[src/rtl/rv32_bus_arbiter.sv]
// Round-robin arbiter sharing one external memory bus between the fetch port and the data port.
// A grant stays locked until the bus reports ready, and a dropped request is completed silently.
module rv32_bus_arbiter (
  input  logic        clk,
  input  logic        reset_n,
  input  logic [31:0] instr_address_in,
  input  logic        instr_read_in,
  output logic [31:0] instr_read_value_out,
  output logic        instr_ready_out,
  input  logic [31:0] data_address_in,
  input  logic        data_read_in,
  input  logic        data_write_in,
  input  logic [3:0]  data_write_mask_in,
  input  logic [31:0] data_write_value_in,
  output logic [31:0] data_read_value_out,
  output logic        data_ready_out,
  output logic [31:0] bus_address_out,
  output logic        bus_read_out,
  output logic        bus_write_out,
  output logic [3:0]  bus_write_mask_out,
  output logic [31:0] bus_write_value_out,
  input  logic [31:0] bus_read_value_in,
  input  logic        bus_ready_in
);

  typedef enum logic {S_IDLE, S_BUSY} state_t;
  typedef enum logic {P_INSTR, P_DATA} port_t;

  state_t      r_state;
  port_t       r_owner;
  port_t       r_last;
  logic [31:0] r_addr;
  logic [31:0] r_wval;
  logic [3:0]  r_mask;
  logic        r_write;

  logic  w_instr_req;
  logic  w_data_req;
  logic  w_active;
  logic  w_owner_live;
  port_t w_sel;

  // A contended idle cycle goes to whichever port did not complete most recently.
  always_comb begin
    w_instr_req  = instr_read_in;
    w_data_req   = data_read_in | data_write_in;
    w_active     = (r_state == S_BUSY) || w_instr_req || w_data_req;
    w_owner_live = (r_owner == P_INSTR) ? w_instr_req : w_data_req;
    w_sel        = P_INSTR;
    if (r_state == S_BUSY) begin
      w_sel = r_owner;
    end else if (w_instr_req && w_data_req) begin
      if (r_last == P_INSTR) w_sel = P_DATA;
      else                   w_sel = P_INSTR;
    end else if (w_data_req) begin
      w_sel = P_DATA;
    end
  end

  always_comb begin
    bus_read_out        = 1'b0;
    bus_write_out       = 1'b0;
    bus_address_out     = '0;
    bus_write_mask_out  = '0;
    bus_write_value_out = '0;
    if (r_state == S_BUSY && !w_owner_live) begin
      // The owner was flushed; the bus cycle finishes on the captured copy.
      bus_read_out        = ~r_write;
      bus_write_out       = r_write;
      bus_address_out     = r_addr;
      bus_write_mask_out  = r_mask;
      bus_write_value_out = r_wval;
    end else if (w_active) begin
      if (w_sel == P_INSTR) begin
        bus_read_out    = instr_read_in;
        bus_address_out = instr_address_in;
      end else begin
        bus_read_out        = data_read_in;
        bus_write_out       = data_write_in;
        bus_address_out     = data_address_in;
        bus_write_mask_out  = data_write_mask_in;
        bus_write_value_out = data_write_value_in;
      end
    end
  end

  always_comb begin
    instr_ready_out      = bus_ready_in & w_active & (w_sel == P_INSTR) & w_instr_req;
    data_ready_out       = bus_ready_in & w_active & (w_sel == P_DATA) & w_data_req;
    instr_read_value_out = bus_read_value_in;
    data_read_value_out  = bus_read_value_in;
  end

  // In idle the bus already carries the selected port's fields, so those are what get captured.
  always_ff @(posedge clk or negedge reset_n) begin
    if (!reset_n) begin
      r_state <= S_IDLE;
      r_owner <= P_INSTR;
      r_last  <= P_INSTR;
      r_addr  <= '0;
      r_wval  <= '0;
      r_mask  <= '0;
      r_write <= 1'b0;
    end else begin
      case (r_state)
        S_IDLE: begin
          if (w_instr_req || w_data_req) begin
            if (bus_ready_in) begin
              r_last <= w_sel;
            end else begin
              r_state <= S_BUSY;
              r_owner <= w_sel;
              r_addr  <= bus_address_out;
              r_wval  <= bus_write_value_out;
              r_mask  <= bus_write_mask_out;
              r_write <= bus_write_out;
            end
          end
        end
        S_BUSY: begin
          if (bus_ready_in) begin
            r_state <= S_IDLE;
            r_last  <= r_owner;
          end
        end
      endcase
    end
  end

endmodule

[config.mk]
export PLATFORM = ihp-sg13g2
export DESIGN_NAME = rv32_bus_arbiter
export DESIGN_NICKNAME = d
export VERILOG_FILES = /design/src/rtl/rv32_bus_arbiter.sv
export SDC_FILE = /design/constraint.sdc
export NUM_CORES = 1
export LEC_CHECK = 0
export BUFFER_PORTS_ARGS = -buffer_cell sg13g2_buf_2
export CAP_MARGIN = 0
export CORE_UTILIZATION = 25
export CTS_BUF_LIST = sg13g2_buf_16
export DETAILED_ROUTE_END_ITERATION = 6
export PLACE_DENSITY = 0.54
export SLEW_MARGIN = 20
export SYNTH_ARGS = -nofsm -noshare
export SYNTH_HDL_FRONTEND = slang
export SYNTH_SLANG_ARGS = --single-unit
[constraint.sdc]
create_clock -name clk -period 2.6 [get_ports clk]
set_clock_uncertainty 0.05 [all_clocks]
set_input_delay 0.52 -clock clk [delete_from_list [all_inputs] [get_ports clk]]
set_output_delay 0.52 -clock clk [all_outputs]
set_load 0.01 [all_outputs]
# After elaboration in Yosys (flattened, before gate mapping)
# Index checks and enable logic that the tools add are counted.
[op_classes]
n_reduce_logical = 8
n_mul = 0
bitwise = 10
div_mod_pow = 0
addsub = 0
n_shift = 0
n_eq_ne = 3
order_cmp = 0
mux = 27
[op_table]
columns = ["op", "n"]
rows = [
  ["$mux 32", 6],
  ["$mux 1", 16],
  ["$mux 4", 3],
  ["$ne 2x2->1 const B", 3],
  ["$reduce_and 3->1", 2],
  ["$and 1x1->1", 5],
  ["$not 1->1", 4],
  ["$pmux 1 s2", 2],
  ["$logic_or 1x1->1", 3],
  ["$logic_and 1x1->1", 2],
  ["$logic_not 1->1", 1],
  ["$or 1x1->1", 1],
]
[totals]
mem_count = 0
romBits = 0
latch_bits = 0
ramBits = 0
in_bits = 138
regBits = 72

# Depth between registers and ports, before layout
# Gate-level depths: netlist of run 1.
[logic_depth]
word_depth = 7
depth_mapped = 8

# Worst setup path after synthesis of run 1
# OpenSTA, ideal clock, no wires.
[synth_timing]
path_type = "input port to output port"
startpoint = "input instr_read_in"
endpoint = "output bus_address_out[25]"
setup_slack_ns = 0.824
cell_stages = 7
path_buffers = 3
t_arrival_ns = 1.206
path_cell_list = "buf_8 > and2_1 > nor3_2 > buf_4 > buf_4 > a221oi_1 > o21ai_1"
[synth_between]
elab_chain_len = 6
[synth_lines]
columns = ["item", "line_no", "source"]
rows = [
  ["start: declaration", "7", "input logic instr_read_in,"],
  ["$logic_and 1x1->1", "52", "end else if (w_instr_req && w_data_req) begin"],
  ["$mux 1", "52", ""],
  ["$mux 1", "50", "if (r_state == S_BUSY) begin"],
  ["$mux 32", "74", "if (w_sel == P_INSTR) begin"],
  ["$mux 32", "73", "end else if (w_active) begin"],
  ["$mux 32 *", "66", "if (r_state == S_BUSY && !w_owner_live) begin"],
  ["end: declaration", "17", "output logic [31:0] bus_address_out,"],
]
# Mark *: on every way between the ends. The rest lies on a longest branch, timed or not.

# Worst setup path in the final report of run 1
[layout_timing]
startpoint = "register r_owner"
endpoint = "output bus_address_out[17]"
[layout_between]
elab_chain_len = 4
[layout_lines]
columns = ["item", "line_no", "source"]
rows = [
  ["start: declaration", "30", "port_t r_owner;"],
  ["start signal: assignment", "112", "r_owner <= w_sel;"],
  ["$mux 1 (on tied branches)", "50, 48", ""],
  ["$mux 32 or $logic_not 1->1 (tied branches)", "74, 66", ""],
  ["$mux 32 or $logic_and 1x1->1 (tied branches)", "73, 66", ""],
  ["$mux 32 *", "66", ""],
]
# Marked as above.

==> reports/results.txt, run 1 <==
Slew headroom: 90.3%
Count of cell types in the netlist: 27
HP Start: r_addr[16]
RSZ-0062 raised after global routing: no
Die width: 224 um
Vias per inst: 5.85
Gpl congestion: 0.554
Post-Route WL: 22000 um
Register Area: 0.00353 mm2
Combinational power share: 24.2%
Largest cells by area after synthesis: dfrbpq_1 (39%), nand2_1 (11%), o21ai_1 (11%), mux2_1 (6.7%), buf_1 (5.7%)
Leak pwr: 1560 nW
Worst r2r src: r_owner
Hold Path End: r_addr[16]
H-tree depth: 4
Clock Latency Late Sink: 210 ps
Crit. End Element: primary output
Syn Std Cell Area: 0.00896 mm2
Total global-route track usage: 5.83%
Die area: 0.0503 mm2
Max-fanout violation count: 1
Critical path data required time: 2030 ps
Tapcells: 0
I/O pins: 274
Antenna violations before repair: 0
Hold Path Stages: 2
Worst path slowest cell: dfrbpq_1
CP Cell Sequence: buf_1 > buf_1 > mux2_1 > and2_1 > a221oi_1 > o21ai_1 > buf_2
CTS clk-pin slew, worst paths: 20 ps
Clock share of power: 32.0%
Startpoint types: flop
Vias in the first global route: 5017
WL/cell: 27.4 um
Core ar.: 0.0349 mm2
Nets: 937
Routed Antenna Nets: 0
Most frequent cell after synthesis: nand2_1
Pin count of the biggest net entering global routing: 17
Sw frac: 24.1%
Flop pwr share: 43.8%
CP peak stage delay: 300 ps
Critical path type: flop to primary output
Post-CTS sizing: 0
Slew @ Worst Pin: 244 ps
Placed Area: 0.0101 mm2
Num CTS Buffers: 17
Die Height: 224 um
Count of pins over their slew limit: 0
1st-iter DRT viols: 208
Pre-CTS setup slack: 368 ps
Row count: 49
Syn Area/Cell: 14.2 um2
Pint: 0.00320 W
Number of fill cells: 2394
Port Buf Inserts: 177
Post-synth top cells: nand2_1 (141), o21ai_1 (106), dfrbpq_1 (72)
CTS tree: done
Syn nets: 770
Fmax: 447 MHz
Initial cell density of the core: 25.6%
Top cell by count, worst path: buf_1
1st-pass router iterations: 4
Sequential share of the synthesized area: 39.4%
Worst r2r path cells: 6
Status: finished, violations left
Maximum clock path buffer count: 2
Critical Path AT: 1670 ps
Diode count: 0
Worst Hold Class: flop to flop
Final Hold Fails: 0
Area of the multi-input gates: 0.00398 mm2
Yosys warns: 1
Share of layout cells above drive strength 1: 26.3%
GRT overflow: 0
PnR Total Power: 0.00422 W
R2r setup slk: 1060 ps
Global-route wire length before repair: 33600 um
Peak supply drop: 0.0105 V
Post-Synthesis Cells: 632
Area grow syn2layout: 21.3%
Crit Path Max Fanout: 8
Drt drc: 0
Power density cells: 388 mW/mm2
Final HPWL DP: 17900 um
Tmin final: 2240 ps
Setup Buffers After CTS: 0
TNS Setup: 0 ps
Worst r2r dst: r_addr[17]
Failing checks: max-fanout violations
Ys flop type: dfrbpq_1
Top-area cell type share of the netlist area: 39.4%
# clock sinks: 72
Design Area, Final: 0.0109 mm2
Clock root buffer master: buf_16
Area leader, netlist: dfrbpq_1
Final Cycle Share: 86.1%
Vias post-DR: 4706
Maxcap violations: 0
Final setup fails: 0
Yosys reg bits: 72
Sw power: 0.00102 W
Setup ws final: 362 ps
Hold buffer count at CTS: 0
## metrics by stage
step	hold slack (ps)	std cells	utilization (%)
after floorplan	213	632	-
after global placement	223	780	28.8
after detailed placement	228	780	28.8
after CTS	235	805	31.1
after global routing	240	805	31.1
final	230	805	31.1
## final cells by class
class | instances | area share [%]
multi-input combinational | 403 | 36.6
sequential | 72 | 32.4
clock inverter | 8 | 0.401
inverter | 39 | 1.95
clock buffer | 17 | 7.09
timing repair buffer | 266 | 21.5
## critical path, delay by kind of cell (launching register included)
kind | cells | cell delay, ps
flip-flops | 1 | 300
AO/OA/AOI/OAI | 2 | 230
AND/OR/NAND/NOR | 1 | 70
buffers and inverters | 3 | 640
multiplexers | 1 | 210
## placed cells by master, fill, tap and decap left out, drive strengths merged
cell    synthesis  routed
buf           118     283
nand2         141     141
o21ai         106     106
dfrbpq         72      72
inv            39      47
a22oi          37      37
and2           34      34
mux2           33      33
a221oi         32      32
nor2            4       4
and3            3       3
a21oi           3       3
nand2b          2       2
a21o            2       2
nor3            2       2
nand3b          1       1
or2             1       1
or3             1       1
nor2b           1       1
## cell families (layout without fill, tap and decap cells)
kind of cell / Yosys count / count (layout) / share of synthesized area [%]
buf+inv: 157 / 330 / 16.3
flops: 72 / 72 / 39.4
mux: 33 / 33 / 6.68
simple gates: 190 / 190 / 16.6
compound gates: 180 / 180 / 21.0
## layer usage
layer / track usage (%) / wire length [um]
Metal2: 14.0 / 11700
Metal3: 9.68 / 10100
Metal4: 0.0692 / 274
Metal5: 0 / 0
## sequential cells by signal (all words and copies together), names as in the netlist
register / cells
r_write: 1
r_addr: 32
r_last: 1
r_owner: 1
r_state: 1
r_wval: 32
r_mask: 4
## power by group through the flow
| stage | combinational, W | clock [W] | sequential, W |
|---|---|---|---|
| 2_1_floorplan | 0.000717 | 0 | 0.00184 |
| 3_3_place_gp | 0.00103 | 0 | 0.00186 |
| 3_5_place_dp | 0.00103 | 0 | 0.00186 |
| 4_1_cts | 0.00104 | 0.00138 | 0.00185 |
| 5_1_grt | 0.00114 | 0.00143 | 0.00186 |
| 6_report | 0.00102 | 0.00135 | 0.00185 |
## how the worst max path moves through the flow
stage                             start                   to  slack, ps  depth (start not counted)
final                           r_owner  bus_address_out[17]        360                          7
after CTS                       r_owner  bus_address_out[11]        300                          7
after detailed placement  instr_read_in   bus_address_out[1]        370                          8
after global placement    instr_read_in   bus_address_out[0]        380                          8
after floorplan           instr_read_in  bus_address_out[25]        820                          7
after global routing            r_owner  bus_address_out[17]        220                          7
Power figures use the tool's default switching activity.
==> inputs of run 2 (changes only) <==
BUFFER_PORTS_ARGS = -buffer_cell sg13g2_buf_1   (was -buffer_cell sg13g2_buf_2)
CORE_MARGIN = 17   (was default)
clock period = 2.5 ns   (was 2.6 ns; I/O delays follow)
==> run 2 against run 1 <==
Compared with the run above:
- the run still ends with max-fanout violations unresolved
- sequential share of layout area increased by 0.73 points
- worst setup slack got worse by 84 ps
- die area decreased by 0.89%
- critical path depth increased by 1
- register-to-register slack got worse by 200 ps
- combinational power about the same
- hold slack got worse by 0.96 ps
- power increased by 2.6%
- non-clock buffer count increased by 13
- utilization decreased by 0.69 points
- largest cell class unchanged
==> reports/results.txt, run 2 (synthesis gave the netlist of run 1 again) <==
Status: finished, violations left
Final non-filler cell total: 818 (+1.6%)
Clock root buffer master: buf_16
CP Cell Sequence: buf_1 > buf_1 > nand2_1 > a21oi_2 > buf_1 > a221oi_1 > o21ai_1 > buf_1
Total global-route track usage: 5.77% (-0.063 points)
Antenna violations before repair: 0 (unchanged)
Drt drc: 0 (unchanged)
Slew headroom: 83.7% (-6.6 points)
Critical path depth in cells: 8 (+1)
Top cell by count, worst path: buf_1
H-tree depth: 4 (unchanged)
Util after Layout: 30.4% (-0.69 points)
RSZ-0062 raised after global routing: no
Port Buf Inserts: 177 (unchanged)
Vias per inst: 5.69 (-2.7%)
GRT overflow: 0 (unchanged)
Crit. End Element: primary output
Inst Count DP: 793 (+1.7%)
Post-CTS sizing: 0 (unchanged)
Final Cycle Share: 88.9%
Critical Path AT: 1670 ps (about the same)
Critical path data required time: 1950 ps (-80 ps)
Die width: 223 um (-0.45%)
Global-route wire length before repair: 33200 um (-1.3%)
I/O pins: 274 (unchanged)
Initial cell density of the core: 25.6% (unchanged)
CP Launch Point: instr_read_in
# clock sinks: 72 (unchanged)
1st-iter DRT viols: 237 (+14%)
Startpoint types: input pin
Post-Route WL: 21700 um (-1.6%)
Tmin final: 2220 ps
Worst Hold Class: flop to flop
R2r setup slk: 860 ps (-200 ps)
Maximum clock path buffer count: 2 (unchanged)
TNS Setup: 0 ps (unchanged)
Vias in the first global route: 4976 (-0.82%)
Most frequent cells in the layout: buf_1 (267), nand2_1 (141), o21ai_1 (106)
Nets: 950 (+1.4%)
Buf/Inv on CP: 4 (+1)
Leak pwr: 1560 nW (about the same)
Worst path slowest cell: buf_1
Share of layout cells above drive strength 1: 4.03% (-22 points)
Worst setup path end: bus_address_out[14]
Slew @ Worst Pin: 410 ps (+165 ps)
Area grow syn2layout: 18.6%
Count of pins over their slew limit: 0 (unchanged)
CTS tree: done
Failing checks: max-fanout violations
Critical path type: input pin to primary output
Routed Antenna Nets: 0 (unchanged)
Setup Buffers After CTS: 0 (unchanged)
Fmax: 450 MHz
Gpl congestion: 0.561 (+1.3%)
Tapcells: 0 (unchanged)
Final HPWL DP: 17600 um (-1.5%)
Die Height: 223 um (-0.45%)
Number of fill cells: 2421 (+1.1%)
Worst r2r dst: r_wval[23]
Die area: 0.0499 mm2 (-0.89%)
Worst r2r src: r_state
CTS clk-pin slew, worst paths: 20 ps (about the same)
1st-pass router iterations: 4 (unchanged)
Largest regs: r_addr (32), r_wval (32), r_mask (4)
Max-fanout violation count: 1 (unchanged)
PnR Total Power: 0.00433 W (+2.6%)
Hold slack: 229 ps (-0.962 ps)
Core ar.: 0.0349 mm2 (unchanged)
Diode count: 0 (unchanged)
Worst r2r path cells: 8 (+2)
WL/cell: 26.5 um (-3.2%)
Clock Latency Late Sink: 210 ps (about the same)
Pin count of the biggest net entering global routing: 17 (unchanged)
Final setup fails: 0 (unchanged)
Crit Path Max Fanout: 8 (unchanged)
CP peak stage delay: 220 ps (-80 ps)
Row count: 49 (unchanged)
Vias post-DR: 4651 (-1.2%)
Peak supply drop: 0.00565 V (-46%)
Final Hold Fails: 0 (unchanged)
Power density cells: 407 mW/mm2 (+4.9%)
Critical path's top delay family: buffers and inverters
Hold buffer count at CTS: 0 (unchanged)
Maxcap violations: 0 (unchanged)
Num CTS Buffers: 17 (unchanged)
Commonest non-fill, non-tap cell in the layout: buf_1
==> run 2: changes by cell type in the layout (fill, tap and decap cells not counted), sizes merged <==
cell,previous run,this run
buf,283,296
==> run 2: power breakdown <==
group	total, W	switching, W	internal [W]
Combinational	0.00100	0.000570	0.000430
Clock	0.00141	0.000419	0.000988
Sequential	0.00192	0.0000718	0.00185
==> run 2: worst min-delay path, cell delays in order, from the launching register on <==
cell and delay (ps):
dfrbpq_1 170, nand2_1 30, o21ai_1 40
==> run 2: cell type report <==
cell class                 instances  area, um2  area share (%)
sequential                        72       3530            33.2
clock buffer                      17        771            7.25
multi-input combinational        403       3980            37.4
timing repair buffer             279       2100            19.8
clock inverter                     8       43.5           0.410
inverter                          39        212            2.00
==> run 2: worst min path at each step <==
stage	from	slack, ps	depth (start not counted)	end
2_1_floorplan	r_addr[0]	210	2	r_addr[0]
3_3_place_gp	r_addr[23]	220	2	r_addr[23]
3_5_place_dp	r_addr[18]	230	2	r_addr[18]
4_1_cts	r_addr[31]	230	2	r_addr[31]
5_1_grt	r_wval[16]	250	2	r_wval[16]
6_report	r_addr[10]	230	2	r_addr[10]
==> run 2: stage by stage <==
step	instance area (um2)	setup slack [ps]
3_5_place_dp	9820	254
4_1_cts	10600	244
6_report	10600	278
5_1_grt	10600	105
2_1_floorplan	8960	764
3_3_place_gp	9820	272
==> run 2: metal layers <==
layer	up-vias	wire, um	GRT usage, %
Metal1	2519	-	-
Metal2	2088	11200	13.2
Metal3	44	10300	10.1
Metal4	0	110	0.0957
Metal5	-	0	0
==> inputs of run 3 (changes only) <==
clock period = 2.8 ns   (was 2.5 ns; I/O delays follow)
==> run 3 against run 2 <==
Compared with the run above:
- the run still ends with max-fanout violations unresolved
- die area unchanged
- critical endpoint is now bus_address_out[19]
- hold slack improved by 1.7 ps
- via count shrank 1.6%
- sequential share of layout area rose by 0.52 points
- combinational power down 14%
- utilization shrank 0.47 points
- routed wire length fell by 2.1%
- global-route usage is essentially flat
- cell count down 1.6%
==> reports/results.txt, run 3 (synthesis gave the netlist of run 1 again) <==
Status: finished, violations left
Failing checks: max-fanout violations
Clock share of power: 32.5% (about the same)
Gpl congestion: 0.557 (-0.78%)
Final Cycle Share: 83.4%
Maxcap violations: 0 (unchanged)
Diode count: 0 (unchanged)
Initial cell density of the core: 25.6% (unchanged)
Core ar.: 0.0349 mm2 (unchanged)
WL/cell: 26.4 um (-0.53%)
Final Hold Fails: 0 (unchanged)
Most frequent cells in the layout: buf_1 (263), nand2_1 (141), o21ai_1 (106)
Critical path type: input pin to primary output
Largest regs: r_addr (32), r_wval (32), r_mask (4)
Nets: 937 (-1.4%)
Routed Antenna Nets: 0 (unchanged)
Slew @ Worst Pin: 275 ps (-135 ps)
Clock root buffer master: buf_16
Crit Path Max Fanout: 8 (unchanged)
Global-route wire length before repair: 33300 um (+0.48%)
Vias post-DR: 4576 (-1.6%)
Worst path slowest cell: buf_1
1st-iter DRT viols: 181 (-24%)
DR top layer: Metal4
Design Area, Final: 0.0105 mm2 (-1.6%)
Tmin final: 2340 ps
Tapcells: 0 (unchanged)
Clock Latency Late Sink: 210 ps (about the same)
Metal4 routed WL: 373 um (+240%)
RSZ-0062 raised after global routing: no
# clock sinks: 72 (unchanged)
Crit. End Element: primary output
Power density cells: 365 mW/mm2 (-10%)
Max-fanout violation count: 1 (unchanged)
Vias in the first global route: 4927 (-0.98%)
Antenna violations before repair: 0 (unchanged)
Die Height: 223 um (unchanged)
Startpoint types: input pin
Drt drc: 0 (unchanged)
Row count: 49 (unchanged)
Metal3 wire length: 10100 um (-2.5%)
Pre-CTS setup slack: 419 ps (+165 ps)
Area grow syn2layout: 16.8%
Combinational power share: 22.6% (-0.5 points)
Post-CTS sizing: 0 (unchanged)
Vias per inst: 5.68 (about the same)
Final setup fails: 0 (unchanged)
Sw power: 0.000920 W (-13%)
I/O pins: 274 (unchanged)
Hold buffer count at CTS: 0 (unchanged)
Die width: 223 um (unchanged)
Pint: 0.00290 W (-11%)
Setup Buffers After CTS: 0 (unchanged)
Count of pins over their slew limit: 0 (unchanged)
Slew headroom: 89.0% (+5.4 points)
GRT overflow: 0 (unchanged)
Setup ws final: 463 ps (+185 ps)
Total global-route track usage: 5.77% (+0.0095 points)
CP Cell Sequence: buf_1 > and2_1 > nor3_2 > buf_1 > buf_1 > a221oi_1 > o21ai_1 > buf_1
Maximum clock path buffer count: 2 (unchanged)
CTS clk-pin slew, worst paths: 20 ps (about the same)
Top cell by count, worst path: buf_1
Post-Route WL: 21200 um (-2.1%)
Sw frac: 24.1% (-0.42 points)
HP Start: r_addr[6]
TNS Setup: 0 ps (unchanged)
Fmax: 428 MHz
Peak supply drop: 0.00363 V (-36%)
CP peak stage delay: 230 ps (about the same)
Leak pwr: 1570 nW (+0.64%)
Placed Area: 0.00965 mm2 (-1.7%)
Share of layout cells above drive strength 1: 2.98% (-1.1 points)
WL Metal2: 10800 um (-4.1%)
Worst r2r src: r_state
1st-pass router iterations: 4 (unchanged)
CP Launch Point: instr_read_in
CTS tree: done
H-tree depth: 4 (unchanged)
Die area: 0.0499 mm2 (unchanged)
Critical Path AT: 1730 ps (+60 ps)
Final HPWL DP: 17600 um (-0.33%)
Commonest non-fill, non-tap cell in the layout: buf_1
Num CTS Buffers: 17 (unchanged)
Flop pwr share: 44.9% (+0.6 points)
Pin count of the biggest net entering global routing: 17 (unchanged)
Critical path data required time: 2190 ps (+240 ps)
Worst Hold Class: flop to flop
Port Buf Inserts: 177 (unchanged)
run 3: changes by cell type in the layout (fill, tap and decap cells not counted):
cell	previous run	this run
buf_1	267	263
buf_8	3	0
buf_4	2	0
buf_2	7	3
run 3: worst paths after layout:
check,cells after the start,end,slack [ps]
worst min-delay path,2,r_addr[6],230
max in group asynchronous,3,r_addr[0],1560
worst max-delay path,8,bus_address_out[19],460
min in group asynchronous,1,r_wval[8],650
worst min register to register,2,r_addr[6],230
worst max register to register,6,r_addr[28],1280
run 3: critical path, delay by kind of cell:
family	cells	cell delay (ps)
simple gates	2	200
buf+inv	4	680
compound gates	2	280
run 3: per-layer routing:
| metal | global-route usage, % | up-vias |
|---|---|---|
| Metal1 | - | 2487 |
| Metal2 | 13.3 | 2028 |
| Metal3 | 10.0 | 61 |
| Metal4 | 0.0957 | 0 |
| Metal5 | 0 | - |
run 3: stage by stage:
step / hold slack (ps) / utilization, % / std cells / power, W
global placement: 223 / 27.6 / 780 / 0.00260
CTS: 232 / 30.0 / 805 / 0.00387
finish: 230 / 30.0 / 805 / 0.00382
floorplan: 213 / - / 632 / 0.00237
detailed placement: 226 / 27.6 / 780 / 0.00261
global route: 244 / 30.0 / 805 / 0.00403
run 3: area by class of cell:
| type | count | area [um2] |
|---|---|---|
| repair buffers | 266 | 1940 |
| flip-flops and latches | 72 | 3530 |
| clock inverters | 8 | 43.5 |
| clock buffers | 17 | 771 |
| inverters | 39 | 212 |
| fillers | 2419 | 24500 |
| multi-input cells | 403 | 3980 |
run 3: power groups by stage:
stage	combinational [W]	clock, W	sequential [W]
after floorplan	0.000666	0	0.00171
after global placement	0.000875	0	0.00173
after detailed placement	0.000881	0	0.00173
after CTS	0.000882	0.00127	0.00172
after global routing	0.000980	0.00131	0.00173
final	0.000861	0.00124	0.00172
